`src/rtl/adder_pkg.sv`:
```
// Shared helpers for the adder arbiter: index width sizing and operand
// extension for the exact (DATA_WIDTH+1)-bit sum.
package adder_pkg;

   localparam int MAX_DW = 64;

   function automatic int clog2(input int n);
      int r;
      r = 0;
      for (int v = n - 1; v > 0; v = v >> 1) r++;
      return r;
   endfunction

   function automatic int id_width(input int n);
      return (clog2(n) < 1) ? 1 : clog2(n);
   endfunction

   // Caller passes the operand zero-padded; bits at and above w get the fill.
   function automatic logic [MAX_DW:0] ext_operand(input logic [MAX_DW-1:0] v,
                                                   input int w, input bit sgn);
      logic [MAX_DW:0] r;
      r = {1'b0, v};
      for (int b = 0; b <= MAX_DW; b++)
         if (b >= w) r[b] = sgn & v[w-1];
      return r;
   endfunction

endpackage

```
`src/rtl/adder_arbiter_rr_picker.sv`:
```
// Combinational round-robin pick: rotate requests so the pointer sits at
// bit 0, take the lowest set bit, then rotate the winner back.
module rr_picker
   import adder_pkg::*;
#(
   parameter  int NUM_REQ = 4,
   localparam int IW      = id_width(NUM_REQ)
) (
   input  logic [NUM_REQ-1:0] req_i,
   input  logic [IW-1:0]      ptr_i,
   output logic [NUM_REQ-1:0] gnt_o,
   output logic [IW-1:0]      idx_o,
   output logic               any_o
);

   logic [NUM_REQ-1:0] rot;
   int                 src;
   int                 hit;
   int                 sel;

   always_comb begin
      rot   = '0;
      src   = 0;
      hit   = 0;
      sel   = 0;
      any_o = 1'b0;
      gnt_o = '0;
      for (int j = 0; j < NUM_REQ; j++) begin
         src = j + int'(ptr_i);
         if (src >= NUM_REQ) src = src - NUM_REQ;
         rot[j] = req_i[src];
      end
      // Descending scan so the lowest rotated position wins.
      for (int j = NUM_REQ - 1; j >= 0; j--) begin
         if (rot[j]) begin
            any_o = 1'b1;
            hit   = j;
         end
      end
      sel = hit + int'(ptr_i);
      if (sel >= NUM_REQ) sel = sel - NUM_REQ;
      idx_o      = IW'(sel);
      gnt_o[sel] = any_o;
   end

endmodule

```
`src/rtl/adder_arbiter.sv`:
```
// Shares one registered adder among NUM_REQ requesters with round-robin
// grant; result carries the requester index and honours backpressure.
module adder_arbiter
   import adder_pkg::*;
#(
   parameter  bit SIGNED     = 1'b1,
   parameter  int DATA_WIDTH = 16,
   parameter  int NUM_REQ    = 4,
   localparam int ID_WIDTH   = id_width(NUM_REQ)
) (
   input  logic                          clk,
   input  logic                          rst_n,
   input  logic [NUM_REQ-1:0]            req_valid_i,
   output logic [NUM_REQ-1:0]            req_ready_o,
   input  logic [NUM_REQ*DATA_WIDTH-1:0] data1_i,
   input  logic [NUM_REQ*DATA_WIDTH-1:0] data2_i,
   output logic [DATA_WIDTH:0]           data_o,
   output logic [ID_WIDTH-1:0]           id_o,
   output logic                          valid_o,
   input  logic                          ready_i
);

   logic                  valid_q, valid_d;
   logic [DATA_WIDTH:0]   data_q, data_d;
   logic [ID_WIDTH-1:0]   id_q, id_d;
   logic [ID_WIDTH-1:0]   ptr_q, ptr_d;

   logic                  slot_free;
   logic [NUM_REQ-1:0]    req_m;
   logic [NUM_REQ-1:0]    gnt;
   logic [ID_WIDTH-1:0]   gnt_idx;
   logic                  gnt_any;
   logic [DATA_WIDTH-1:0] op1, op2;
   logic [MAX_DW:0]       ext1, ext2, sum_full;
   logic                  unused_sum_hi;

   // Requests are masked while the output slot is busy or reset is held,
   // so the picker never grants into a full register.
   assign slot_free = !valid_q || ready_i;
   assign req_m     = req_valid_i & {NUM_REQ{slot_free & rst_n}};

   rr_picker #(.NUM_REQ(NUM_REQ)) u_picker (
      .req_i (req_m),
      .ptr_i (ptr_q),
      .gnt_o (gnt),
      .idx_o (gnt_idx),
      .any_o (gnt_any)
   );

   assign req_ready_o = gnt;

   assign op1      = data1_i[int'(gnt_idx)*DATA_WIDTH +: DATA_WIDTH];
   assign op2      = data2_i[int'(gnt_idx)*DATA_WIDTH +: DATA_WIDTH];
   assign ext1     = ext_operand(MAX_DW'(op1), DATA_WIDTH, SIGNED);
   assign ext2     = ext_operand(MAX_DW'(op2), DATA_WIDTH, SIGNED);
   assign sum_full = ext1 + ext2;
   assign unused_sum_hi = ^sum_full[MAX_DW:DATA_WIDTH+1];

   always_comb begin
      valid_d = valid_q;
      data_d  = data_q;
      id_d    = id_q;
      ptr_d   = ptr_q;
      if (gnt_any) begin
         valid_d = 1'b1;
         data_d  = sum_full[DATA_WIDTH:0];
         id_d    = gnt_idx;
         ptr_d   = (int'(gnt_idx) == NUM_REQ - 1) ? '0 : gnt_idx + 1'b1;
      end else if (ready_i) begin
         valid_d = 1'b0;
      end
   end

   always_ff @(posedge clk or negedge rst_n) begin
      if (!rst_n) begin
         valid_q <= 1'b0;
         data_q  <= '0;
         id_q    <= '0;
         ptr_q   <= '0;
      end else begin
         valid_q <= valid_d;
         data_q  <= data_d;
         id_q    <= id_d;
         ptr_q   <= ptr_d;
      end
   end

   assign valid_o = valid_q;
   assign data_o  = data_q;
   assign id_o    = id_q;

endmodule

```
`config.mk`:
```
export PLATFORM = ihp-sg13g2
export DESIGN_NAME = adder_arbiter
export DESIGN_NICKNAME = d
export VERILOG_FILES = /design/src/rtl/adder_pkg.sv /design/src/rtl/adder_arbiter_rr_picker.sv /design/src/rtl/adder_arbiter.sv
export SDC_FILE = /design/constraint.sdc
export NUM_CORES = 1
export LEC_CHECK = 0
export ABC_AREA = 1
export BUFFER_PORTS_ARGS = -buffer_cell sg13g2_buf_2
export CORE_AREA = 22 22 140 155
export CTS_BUF_LIST = sg13g2_buf_8
export DETAILED_ROUTE_END_ITERATION = 16
export DIE_AREA = 0 0 162 177
export PLACE_DENSITY = 0.53
export SLEW_MARGIN = 0
export SYNTH_ARGS = -nofsm -noshare
export SYNTH_HDL_FRONTEND = slang
export SYNTH_SLANG_ARGS = --single-unit
```
`constraint.sdc`:
```
create_clock -name clk -period 3.7 [get_ports clk]
set_input_delay 0.74 -clock clk [delete_from_list [all_inputs] [get_ports clk]]
set_output_delay 0.74 -clock clk [all_outputs]
set_load 0.02 [all_outputs]
```
; Word-level counts from Yosys, hierarchy flattened
; Cells that the tools add are included.
[totals]
mem_count = 0
ramBits = 0
mem_bits_ro = 0
latchBits = 0
register_bits = 22
[classes]
muxes = 30
eq_ne = 1
add_sub_neg = 11
order_cmp = 11
mul = 0
reduce_logical = 4
n_shift = 2
bitwise = 3
div_mod_pow = 0
[ops]
columns = cell, count
row1 = 32-bit by 4-bit < comparator with 1-bit output (second input constant), 5
row2 = 32-bit 2-to-1 mux, 5
row3 = 32-bit by 4-bit greater-or-equal comparator with 1-bit output (second input constant), 4
row4 = 64-bit by 7-bit variable part select with 16-bit output, 2
row5 = 32-bit by 4-bit subtractor with 32-bit output (second input constant), 4
row6 = 32-bit by 1-bit greater-or-equal comparator with 1-bit output (second input constant), 1
row7 = 16-bit by 16-bit adder with 17-bit output, 1
row8 = 1-bit 2-to-1 mux, 15
row9 = 2-bit 2-to-1 mux, 5
row10 = 4-bit bitwise AND, 2
row11 = 1-bit binary-select mux with 2-bit select, 4
row12 = 2-bit by 2-bit adder with 3-bit output (first input constant), 2
row13 = 2-bit by 3-bit subtractor with 4-bit output (second input constant), 1
row14 = 1-bit by 2-bit adder with 3-bit output (first input constant), 1
row15 = 2-bit by 2-bit adder with 3-bit output, 1
row16 = 2-bit by 3-bit greater-or-equal comparator with 1-bit output (second input constant), 1
row17 = 2-bit by 1-bit adder with 2-bit output (second input constant), 1
row18 = 1-bit demux with 2-bit select, 1
row19 = 2-bit by 1-bit == test with 1-bit output (second input constant), 1
row20 = 2-bit nonzero test, 1
row21 = 1-bit bitwise AND, 1
row22 = 1-bit logical AND, 1
row23 = 1-bit zero test, 1
row24 = 1-bit logical OR, 1

; Longest topological paths before layout
; Gate-level depths: netlist of run 1.
[depth]
word_depth = 19
mapped_depth = 36

; Modules after synthesis
; A second synthesis of run 1 with hierarchy kept.
[hier_totals]
hier_cells = 478
hier_area_um2 = 5249.0
[by_module_without_submodules]
columns = mod, cells_each, seq_area_each_um2, area_per_inst_um2, n_inst
row1 = adder_arbiter, 404, 1077.8, 4614.0, 1
row2 = rr_picker, 74, 0.0, 635.0, 1

; Worst setup path after synthesis of run 1
; OpenSTA, ideal clock, no wires.
[synth_path]
path_kind = input to register
from = input port ready_i
to = register data_q[15] (netlist: data_o[15])
required_ns = 3.582
arrival_time_ns = 2.927
n_path_buf = 1
path_stages = 34
path_slack_ns = 0.655
cell_sequence = inv_2 > nand2_2 > nand3_1 > nand2_1 > nand3_1 > nand2_2 > inv_1 > nand2_1 > nand3_1 > nand2_2 > nor2b_2 > buf_8 > a22oi_1 > nand2_2 > xor2_1 > nand2_1 > nand2_2 > nand2_2 > nand2_2 > nand2_1 > nand2_2 > nand3_1 > nand2_1 > nand3_1 > nand2_2 > nand2_1 > nand2_2 > nand2_2 > nand2_2 > nand2_2 > nand2_2 > nand2_1 > nand2_2 > nand2_2
[synth_between]
elab_chain_len = 15
word_cells_on_any_way = 30
classes_between = add/sub: 3 / order compare: 1 / shift: 2 / mux: 21 / bitwise: 2 / reduce/logical: 1
[synth_rtl]
columns = item, line_no
row1 = from (decl), adder_arbiter.sv:20  ; input logic ready_i
row2 = 1-bit logical OR *, adder_arbiter.sv:39  ; assign slot_free = !valid_q || ready_i;
row3 = 1-bit bitwise AND *, adder_arbiter.sv:40  ; assign req_m = req_valid_i & {NUM_REQ{slot_free & rst_n}};
row4 = 4-bit bitwise AND *, adder_arbiter.sv:40
row5 = 1-bit binary-select mux with 2-bit select, adder_arbiter_rr_picker.sv:31  ; rot[j] = req_i[src];
row6 = 1-bit 2-to-1 mux (not written as such) (2 in a row), adder_arbiter_rr_picker.sv:31
row7 = 2-bit 2-to-1 mux (4 in a row), adder_arbiter_rr_picker.sv:35  ; if (rot[j]) begin
row8 = 2-bit by 2-bit adder with 3-bit output, adder_arbiter_rr_picker.sv:40  ; sel = hit + int'(ptr_i);
row9 = 32-bit by 4-bit subtractor with 32-bit output / 32-bit by 4-bit greater-or-equal comparator with 1-bit output (equally long branches), adder_arbiter_rr_picker.sv:41  ; if (sel >= NUM_REQ) sel = sel - NUM_REQ;
row10 = 32-bit 2-to-1 mux, adder_arbiter_rr_picker.sv:41
row11 = 64-bit by 7-bit variable part select with 16-bit output (on tied branches), "adder_arbiter.sv:52, adder_arbiter.sv:53"
row12 = 16-bit by 16-bit adder with 17-bit output, adder_arbiter.sv:56  ; assign sum_full = ext1 + ext2;
row13 = to (signal assigned), adder_arbiter.sv:82  ; data_q <= data_d;
row14 = to (decl), adder_arbiter.sv:24  ; logic [DATA_WIDTH:0] data_q, data_d;
; Every way passes the cells marked *; elsewhere a longest branch is shown, timed or not. The select of a mux whose other input is x is not followed.
; A chain may end at the register's enable or synchronous reset.

; Final worst setup path of run 1
[layout_path]
from = input port rst_n
to = register data_q[15] (netlist: data_o[15])
[layout_between]
elab_chain_len = 14
word_cells_on_any_way = 29
classes_between = add/sub: 3 / order compare: 1 / shift: 2 / mux: 21 / bitwise: 2
[layout_rtl]
columns = item, line_no
row1 = from (decl), adder_arbiter.sv:12  ; input logic rst_n,
row2 = 1-bit bitwise AND *, adder_arbiter.sv:40
row3 = 4-bit bitwise AND *, adder_arbiter.sv:40
row4 = 1-bit binary-select mux with 2-bit select, adder_arbiter_rr_picker.sv:31
row5 = 1-bit 2-to-1 mux (not written as such) (2 in a row), adder_arbiter_rr_picker.sv:31
row6 = 2-bit 2-to-1 mux (4 in a row), adder_arbiter_rr_picker.sv:35
row7 = 2-bit by 2-bit adder with 3-bit output, adder_arbiter_rr_picker.sv:40
row8 = 32-bit by 4-bit subtractor with 32-bit output / 32-bit by 4-bit greater-or-equal comparator with 1-bit output (equally long branches), adder_arbiter_rr_picker.sv:41
row9 = 32-bit 2-to-1 mux, adder_arbiter_rr_picker.sv:41
row10 = 64-bit by 7-bit variable part select with 16-bit output (on tied branches), "adder_arbiter.sv:52, adder_arbiter.sv:53"
row11 = 16-bit by 16-bit adder with 17-bit output, adder_arbiter.sv:56
; Marked as above.

==> reports/metrics.yaml, run 1 <==
slowest_delay_ns: 0.17
cap_violations: 0
drt-wirelength-per-cell_um: 23.5
start_util_pct: 28.8
cts_tree: "built"
fanout_violations: 0
portBuffers: 158
holdPathStages: 2
ys_ff_latch: 22
yosys.area_share.simple_pct: 43.3
vias: 3116
crit_fanout: 6
hold_violations: 0
synthXorXnorAreaFrac_pct: 5.51
die_width_um: 162
worst_pin_slew_ns: 0.259
skew_ns: 0.00144
antenna_found_initial: 0
grt_max_degree: 9
r2r_cells: 34
grt_pass1_wl_mm: 21.1
overflow: 0
r2r_end: "data_o[15]"
dieArea_um2: 28700
drt_iter0_drc: 101
drive_gt1_share_pct: 33.8
taps: 0
num_antenna_cells: 0
clkLatencyLatePin_ns: 0.14
cts_buffer_depth: 2
ys_warn_count: 1
stdcell_area_um2: 6180
wl_metal3_mm: 5.61
hp-class: "flip-flop to flip-flop"
synthCells: 400
r2r-start: "ptr_q[0]"
crit_type: "input pin to flip-flop"
synthToLayoutAreaGrowth_pct: 38.1
fmax_ghz: 0.299
required_ns: 3.72
synth_compound_area_share_pct: 19.3
firstDrtPassIters: 4
period_needed_ns: 3.35
htree_num_levels: 2
postPlaceCellArea_um2: 5990
synth_comb_area_leader: "simple AND/OR/NAND/NOR gates"
cts_sinks: 22
die_y_um: 177
drc_errors: 0
syn_avg_cell_area_um2: 11.2
ys_seq_area_share_pct: 24.1
cp_data_arrival_time_ns: 3.37
cpMostUsedCell: "nand2_2"
rows: 35
crit_slowest_cell: "buf_1"
relSlewSlack_pct: 89.7
finalWirelength_mm: 13.9
hpwlAfterDp_mm: 12.3
pin_count: 159
hp-start: "id_o[1]"
maxSlewViolCount: 0
setup_viol: 0
r2r_setup_slack_ns: 0.79
crit_path_end_kind: "flip-flop"
syn-num-nets: 535
groute.usage.overall_pct: 6.40
core_area_um2: 15600
cts_root_buffer: "buf_8"
start_kind: "input pin"
gp_congestion: 0.609
synth_cell_types: 26
synth.area.mux_share_pct: 0
timing.final.crit_share_pct: 90.5
min_to: "id_o[1]"
clk_pin_slew_ns: 0.03
viasPerCell: 5.27
wirelength_metal2_mm: 8.14
grt_pass1_vias: 3330
numCtsBuffers: 5
drtAntennaViolNets: 0
fin_nets: 726
status: "completed"
syn_area_um2: 4480
wl_metal4_um: 145
flip-flops by register name (all words and copies together) (netlist names):
register  cells
valid_o       1
ptr_q         2
id_o          2
data_o       17
cells in the final DEF (no fill, tap or decap), drive strengths merged:
master    n
xor2      5
a21o      2
nor2     41
nand4     4
or2       4
and2     15
nor3     10
nor2b     8
nand2b    8
a21oi    20
xnor2    12
a22oi    55
dfrbpq   22
nand3    34
inv      33
nand2   107
o21ai     6
buf     205
layer usage:
layer	GRT usage [%]	share of wire [%]
Metal2	16.8	59
Metal3	9.65	40
Metal4	0	1.0
Metal5	0	0
cell type report:
cell class | instances | area (um2)
clock buffers | 5 | 118
fillers | 1069 | 9380
inverters | 31 | 174
flip-flops and latches | 22 | 1080
multi-input cells | 331 | 3050
clock inverters | 2 | 10.9
repair buffers | 200 | 1750
cell usage after synthesis:
cell	number	area share, %
buf_1	9	1.5
dfrbpq_1	22	24
nand2_2	24	5.8
nand2_1	83	13
and2_1	15	3.0
nor2_2	3	0.73
nand3_1	34	6.9
nand4_1	4	0.97
a21o_1	2	0.57
a21oi_1	19	3.9
xnor2_1	12	3.9
inv_2	3	0.49
a21oi_2	1	0.32
nor2b_2	2	0.57
buf_2	2	0.41
buf_4	3	0.97
inv_1	28	3.4
nor3_1	10	2.0
xor2_1	5	1.6
nor2_1	38	6.2
nand2b_1	8	1.6
or2_1	4	0.81
o21ai_1	6	1.2
nor2b_1	6	1.2
buf_8	2	1.1
a22oi_1	55	13
per-stage QoR:
stage	worst slack (ns)	util, %	hold slack [ns]	instances	TNS (ns)
after detailed placement	0.0626	38.5	0.285	576	0
after global placement	0.120	38.5	0.279	576	0
final	0.352	39.7	0.291	591	0
after floorplan	0.655	-	0.327	400	0
after CTS	0.201	39.3	0.295	583	0
after global routing	-0.0136	39.7	0.315	591	-0.0144
cells by family (layout without fill, tap and decap cells):
family                 count (synthesis)  in the layout
AO/OA/AOI/OAI                         83             83
XOR/XNOR                              17             17
buffers and inverters                 47            238
flip-flops                            22             22
AND/OR/NAND/NOR                      231            231
worst max path at each step:
stage / from / end / cells after the start
detailed placement: rst_n / data_o[15] / 32
global placement: rst_n / data_o[15] / 33
CTS: rst_n / data_o[15] / 35
global route: rst_n / data_o[15] / 34
finish: rst_n / data_o[15] / 35
floorplan: ready_i / data_o[15] / 34
worst max-delay path: cells and delay by family:
| kind | cells | cell delay (ns) |
|---|---|---|
| buffers and inverters | 4 | 0.40 |
| AO/OA/AOI/OAI | 1 | 0.08 |
| XOR/XNOR | 1 | 0.15 |
| AND/OR/NAND/NOR | 29 | 2.02 |
repair_timing:
action | in CTS | in global routing
setup buffers | 0 | 8
gates resized for setup | 0 | 4
setup endpoints to repair | 0 | 6
hold buffers | 0 | 0
Power of run 1 is not shown: default switching activity piles up to over one toggle a cycle in this logic, so the estimate is an artifact.
==> run 2, diff against run 1 <==
--- a/config.mk
+++ b/config.mk
@@ -12,6 +12,7 @@
 export DETAILED_ROUTE_END_ITERATION = 16
 export DIE_AREA = 0 0 162 177
 export PLACE_DENSITY = 0.53
+export RECOVER_POWER = 25
 export SLEW_MARGIN = 0
 export SYNTH_ARGS = -nofsm -noshare
 export SYNTH_HDL_FRONTEND = slang
==> run 2 against run 1 <==
  * Global-route usage stayed put
  * Wire length hardly changed
  * Clock-buffer cell count is the same
  * Sequential share of layout area barely moved
  * Maximum frequency about the same
  * Setup slack improved by 0.00095 ns
  * Utilization down 0.10 points
  * Die area did not move
  * Final area is 0.26% lower
  * Register-to-register slack about the same
==> reports/metrics.yaml, run 2 (synthesized netlist as in run 1, its figures left out) <==
status: "completed"  # unchanged
crit_type: "input pin to flip-flop"  # unchanged
cts_sinks: 22  # unchanged
firstDrtPassIters: 4  # unchanged
rows: 35  # unchanged
fin_nets: 726  # unchanged
hp-class: "flip-flop to flip-flop"  # unchanged
maxSlewViolCount: 0  # unchanged
final.setup.tns_ns: 0  # unchanged
dieArea_um2: 28700  # unchanged
die_y_um: 177  # unchanged
cts_root_buffer: "buf_8"  # unchanged
taps: 0  # unchanged
skew_ns: 0.00138  # was 0.00144 ns
timing.final.crit_share_pct: 90.5  # about the same
grt_pass1_wl_mm: 21.1  # unchanged
pre_cts_slack_ns: 0.0626  # unchanged
start_util_pct: 28.8  # unchanged
worst_slack_ns: 0.353  # was 0.352 ns
setup_viol: 0  # unchanged
viasPerCell: 5.27  # about the same
numCtsBuffers: 5  # unchanged
clk_pin_slew_ns: 0.03  # about the same
grt_pass1_vias: 3330  # unchanged
post-place-cells: 576  # unchanged
clkLatencyLatePin_ns: 0.14  # about the same
layout_commonest_cell: "buf_2"  # unchanged
gp_congestion: 0.609  # unchanged
finalNonFillerCells: 591  # unchanged
num_antenna_cells: 0  # unchanged
cp_data_arrival_time_ns: 3.37  # about the same
portBuffers: 158  # unchanged
hold_violations: 0  # unchanged
overflow: 0  # unchanged
grt_max_degree: 9  # unchanged
postPlaceCellArea_um2: 5990  # unchanged
layout_common_cells: "buf_2, nand2_1, a22oi_1"  # unchanged
hold_buffers: 0  # unchanged
cap_violations: 0  # unchanged
cpMostUsedCell: "nand2_2"  # unchanged
synthToLayoutAreaGrowth_pct: 37.7  # was 38.1%
relSlewSlack_pct: 89.7  # about the same
antenna_found_initial: 0  # unchanged
fmax_ghz: 0.299  # about the same
slowest_delay_ns: 0.17  # about the same
vias: 3115  # was 3116
drt_iter0_drc: 100  # was 101
drtAntennaViolNets: 0  # unchanged
crit_slowest_cell: "buf_1"  # unchanged
drt-wirelength-per-cell_um: 23.5  # about the same
finalWirelength_mm: 13.9  # about the same
core_area_um2: 15600  # unchanged
stdcell_area_um2: 6170  # was 6180 um2
hpwlAfterDp_mm: 12.3  # unchanged
drc_errors: 0  # unchanged
die_width_um: 162  # unchanged
crit_path_end_kind: "flip-flop"  # unchanged
period_needed_ns: 3.35  # about the same
worst_pin_slew_ns: 0.258  # was 0.259 ns
fanout_violations: 0  # unchanged
largest_register_ffs: 17  # unchanged
cts_tree: "built"  # unchanged
groute.usage.overall_pct: 6.40  # unchanged
required_ns: 3.72  # about the same
crit_fanout: 6  # unchanged
htree_num_levels: 2  # unchanged
pin_count: 159  # unchanged
drive_gt1_share_pct: 32.3  # was 33.8%
start_kind: "input pin"  # unchanged
cts_buffer_depth: 2  # unchanged
## run 2: cell count changes in the layout (fill, tap and decap cells not counted)
| cell | previous run | this run |
|---|---|---|
| buf_1 | 38 | 47 |
| buf_2 | 161 | 152 |
## run 2: final cells by class
type	instances	area [um2]
Sequential cell	22	1080
Clock inverter	2	10.9
Fill cell	1075	9390
Multi-Input combinational cell	331	3050
Inverter	31	174
Timing Repair Buffer	200	1730
Clock buffer	5	118
## run 2: path summary, 6_finish.rpt
path,depth (start not counted),end,slack (ns),startpoint
setup reg to reg,34,data_o[15],0.79,ptr_q[0]
min in group asynchronous,2,valid_o,1.03,rst_n
hold / removal,2,id_o[1],0.29,id_o[1]
setup / recovery,35,data_o[15],0.35,rst_n
max in group asynchronous,4,data_o[5],2.20,rst_n
hold reg to reg,2,id_o[1],0.29,id_o[1]
## run 2: what timing repair did
item	CTS	global route
setup buffers	0	8
setup endpoints to repair	0	6
resized for setup	0	4
## run 2: per-layer routing
metal / track usage (%) / up-vias / wire, um
Metal5: 0 / - / 0
Metal1: - / 1750 / -
Metal2: 16.8 / 1333 / 8140
Metal3: 9.65 / 32 / 5610
Metal4: 0 / 0 / 143
## run 2: metrics by stage
step | utilization [%] | hold slack, ns
after CTS | 39.3 | 0.295
after global routing | 39.6 | 0.315
final | 39.6 | 0.291
after global placement | 38.5 | 0.279
after floorplan | - | 0.327
after detailed placement | 38.5 | 0.285
## run 2: critical path: cells and delay by family
| kind | cells | cell delay (ns) |
|---|---|---|
| and+or+nand+nor | 29 | 2.02 |
| xor gates and xnor gates | 1 | 0.15 |
| buffers and inverters | 4 | 0.40 |
| AOI/OAI and AO/OA | 1 | 0.08 |
Power of run 2 is left out for the same reason.
==> run 3, diff against run 2 <==
--- a/config.mk
+++ b/config.mk
@@ -7,13 +7,16 @@
 export LEC_CHECK = 0
 export ABC_AREA = 1
 export BUFFER_PORTS_ARGS = -buffer_cell sg13g2_buf_2
-export CORE_AREA = 22 22 140 155
+export CELL_PAD_IN_SITES_DETAIL_PLACEMENT = 1
+export CELL_PAD_IN_SITES_GLOBAL_PLACEMENT = 2
+export CORE_AREA = 22 22 151 167
 export CTS_BUF_LIST = sg13g2_buf_8
 export DETAILED_ROUTE_END_ITERATION = 16
-export DIE_AREA = 0 0 162 177
-export PLACE_DENSITY = 0.53
+export DIE_AREA = 0 0 173 189
+export PLACE_DENSITY = 0.79
 export RECOVER_POWER = 25
 export SLEW_MARGIN = 0
 export SYNTH_ARGS = -nofsm -noshare
 export SYNTH_HDL_FRONTEND = slang
 export SYNTH_SLANG_ARGS = --single-unit
+export TNS_END_PERCENT = 10
==> run 3 against run 2 <==
  * Sequential share of layout area increased by 0.13 points
  * Final cell count decreased by 1.0%
  * Register-to-register slack got worse by 0.05 ns
  * Setup slack worse by 0.0056 ns
  * Sequential cell count unchanged
  * Die area rose by 14%
==> reports/metrics.yaml, run 3 (synthesized netlist as in run 1, its figures left out) <==
period_needed_ns: 3.35  # about the same
die_width_um: 173  # was 162 um
hold_violations: 0  # unchanged
layout_commonest_cell: "buf_2"  # unchanged
rows: 38  # was 35
grt_pass1_wl_mm: 23.2  # was 21.1 mm
portBuffers: 158  # unchanged
post-place-cells: 574  # was 576
firstDrtPassIters: 4  # unchanged
rsz0062_at_grt: "false"
relSlewSlack_pct: 88.9  # was 89.7%
final.setup.tns_ns: 0  # unchanged
core_area_um2: 18500  # was 15600 um2
htree_num_levels: 2  # unchanged
drive_gt1_share_pct: 32.8  # was 32.3%
cts_buffer_depth: 2  # unchanged
slowest_delay_ns: 0.17  # about the same
fmax_ghz: 0.298  # was 0.299 GHz
num_antenna_cells: 0  # unchanged
hpwlAfterDp_mm: 13.8  # was 12.3 mm
setup_viol: 0  # unchanged
status: "completed"  # unchanged
vias: 3141  # was 3115
start_kind: "input pin"  # unchanged
cts_root_buffer: "buf_8"  # unchanged
grt_max_degree: 9  # unchanged
holdPathStages: 2  # unchanged
gp_congestion: 0.583  # was 0.609
finalWirelength_mm: 15.6  # was 13.9 mm
crit_path_end_kind: "flip-flop"  # unchanged
drc_errors: 0  # unchanged
worst_pin_slew_ns: 0.279  # was 0.258 ns
cts_sinks: 22  # unchanged
taps: 0  # unchanged
postPlaceCellArea_um2: 5970  # was 5990 um2
groute.usage.overall_pct: 6.22  # was 6.40%
antenna_found_initial: 0  # unchanged
synthToLayoutAreaGrowth_pct: 36.7  # was 37.7%
fanout_violations: 0  # unchanged
crit_type: "input pin to flip-flop"  # unchanged
drt_iter0_drc: 115  # was 100
stdcell_area_um2: 6120  # was 6170 um2
r2r_cells: 35  # was 34
cp_data_arrival_time_ns: 3.38  # was 3.37 ns
drtAntennaViolNets: 0  # unchanged
cap_violations: 0  # unchanged
largest_register_ffs: 17  # unchanged
dieArea_um2: 32700  # was 28700 um2
pin_count: 159  # unchanged
nFillCells: 1505  # was 1075
crit_slowest_cell: "o21ai_1"  # was buf_1
layout_common_cells: "buf_2, nand2_1, a22oi_1"  # unchanged
clk_pin_slew_ns: 0.03  # about the same
die_y_um: 189  # was 177 um
drt-wirelength-per-cell_um: 26.6  # was 23.5 um
grt_pass1_vias: 3434  # was 3330
start_util_pct: 24.2  # was 28.8%
cts_tree: "built"  # unchanged
numCtsBuffers: 5  # unchanged
viasPerCell: 5.37  # was 5.27
overflow: 0  # unchanged
clkLatencyLatePin_ns: 0.14  # about the same
hold_buffers: 0  # unchanged
fin_nets: 720  # was 726
skew_ns: 0.00333  # was 0.00138 ns
crit_fanout: 8  # was 6
required_ns: 3.73  # was 3.72 ns
hold-worst-slack_ns: 0.297  # was 0.291 ns
timing.final.crit_share_pct: 90.6  # was 90.5%
hp-class: "flip-flop to flip-flop"  # unchanged
finalNonFillerCells: 585  # was 591
maxSlewViolCount: 0  # unchanged
cpMostUsedCell: "nand2_2"  # unchanged
run 3: changes by cell type in the layout (fill, tap and decap cells not counted), sizes merged:
cell and delta:
buf -6
run 3: final cells by class:
cell class                      instances  area, um2  share of cell area [%]
Multi-Input combinational cell        331       3050                    49.9
Timing Repair Buffer                  194       1690                    27.6
Sequential cell                        22       1080                    17.6
Inverter                               31        174                    2.85
Clock buffer                            5        118                    1.93
Clock inverter                          2       10.9                   0.178
run 3: path summary, 6_finish.rpt:
check	from	end	slack, ns
min in group asynchronous	rst_n	ptr_q[1]	0.92
min	id_o[1]	id_o[1]	0.30
min reg2reg	id_o[1]	id_o[1]	0.30
max in group asynchronous	rst_n	data_o[7]	2.41
max	rst_n	data_o[15]	0.35
max reg2reg	ptr_q[0]	data_o[15]	0.74
run 3: per-stage QoR:
| stage | util (%) | worst slack, ns |
|---|---|---|
| global placement | 32.3 | 0.118 |
| CTS | 33.0 | 0.191 |
| detailed placement | 32.3 | 0.0560 |
| finish | 33.1 | 0.347 |
| floorplan | - | 0.655 |
| global route | 33.1 | 0.0124 |
run 3: timing repair:
| action | CTS | global route |
|---|---|---|
| setup endpoints to repair | 0 | 4 |
| setup buffers | 0 | 4 |
| gates resized for setup | 0 | 6 |
run 3: critical path: cells and delay by family:
kind            cells  cell delay, ns
simple gates       30            1.94
buf+inv             4            0.41
compound gates      2            0.29
run 3: metal layers:
metal   track usage [%]  wire [um]  part of all wire (%)
Metal4                0        149                  0.96
Metal5                0          0                     0
Metal2             17.3       9320                    60
Metal3             8.66       6080                    39
Power of run 3 is left out for the same reason.
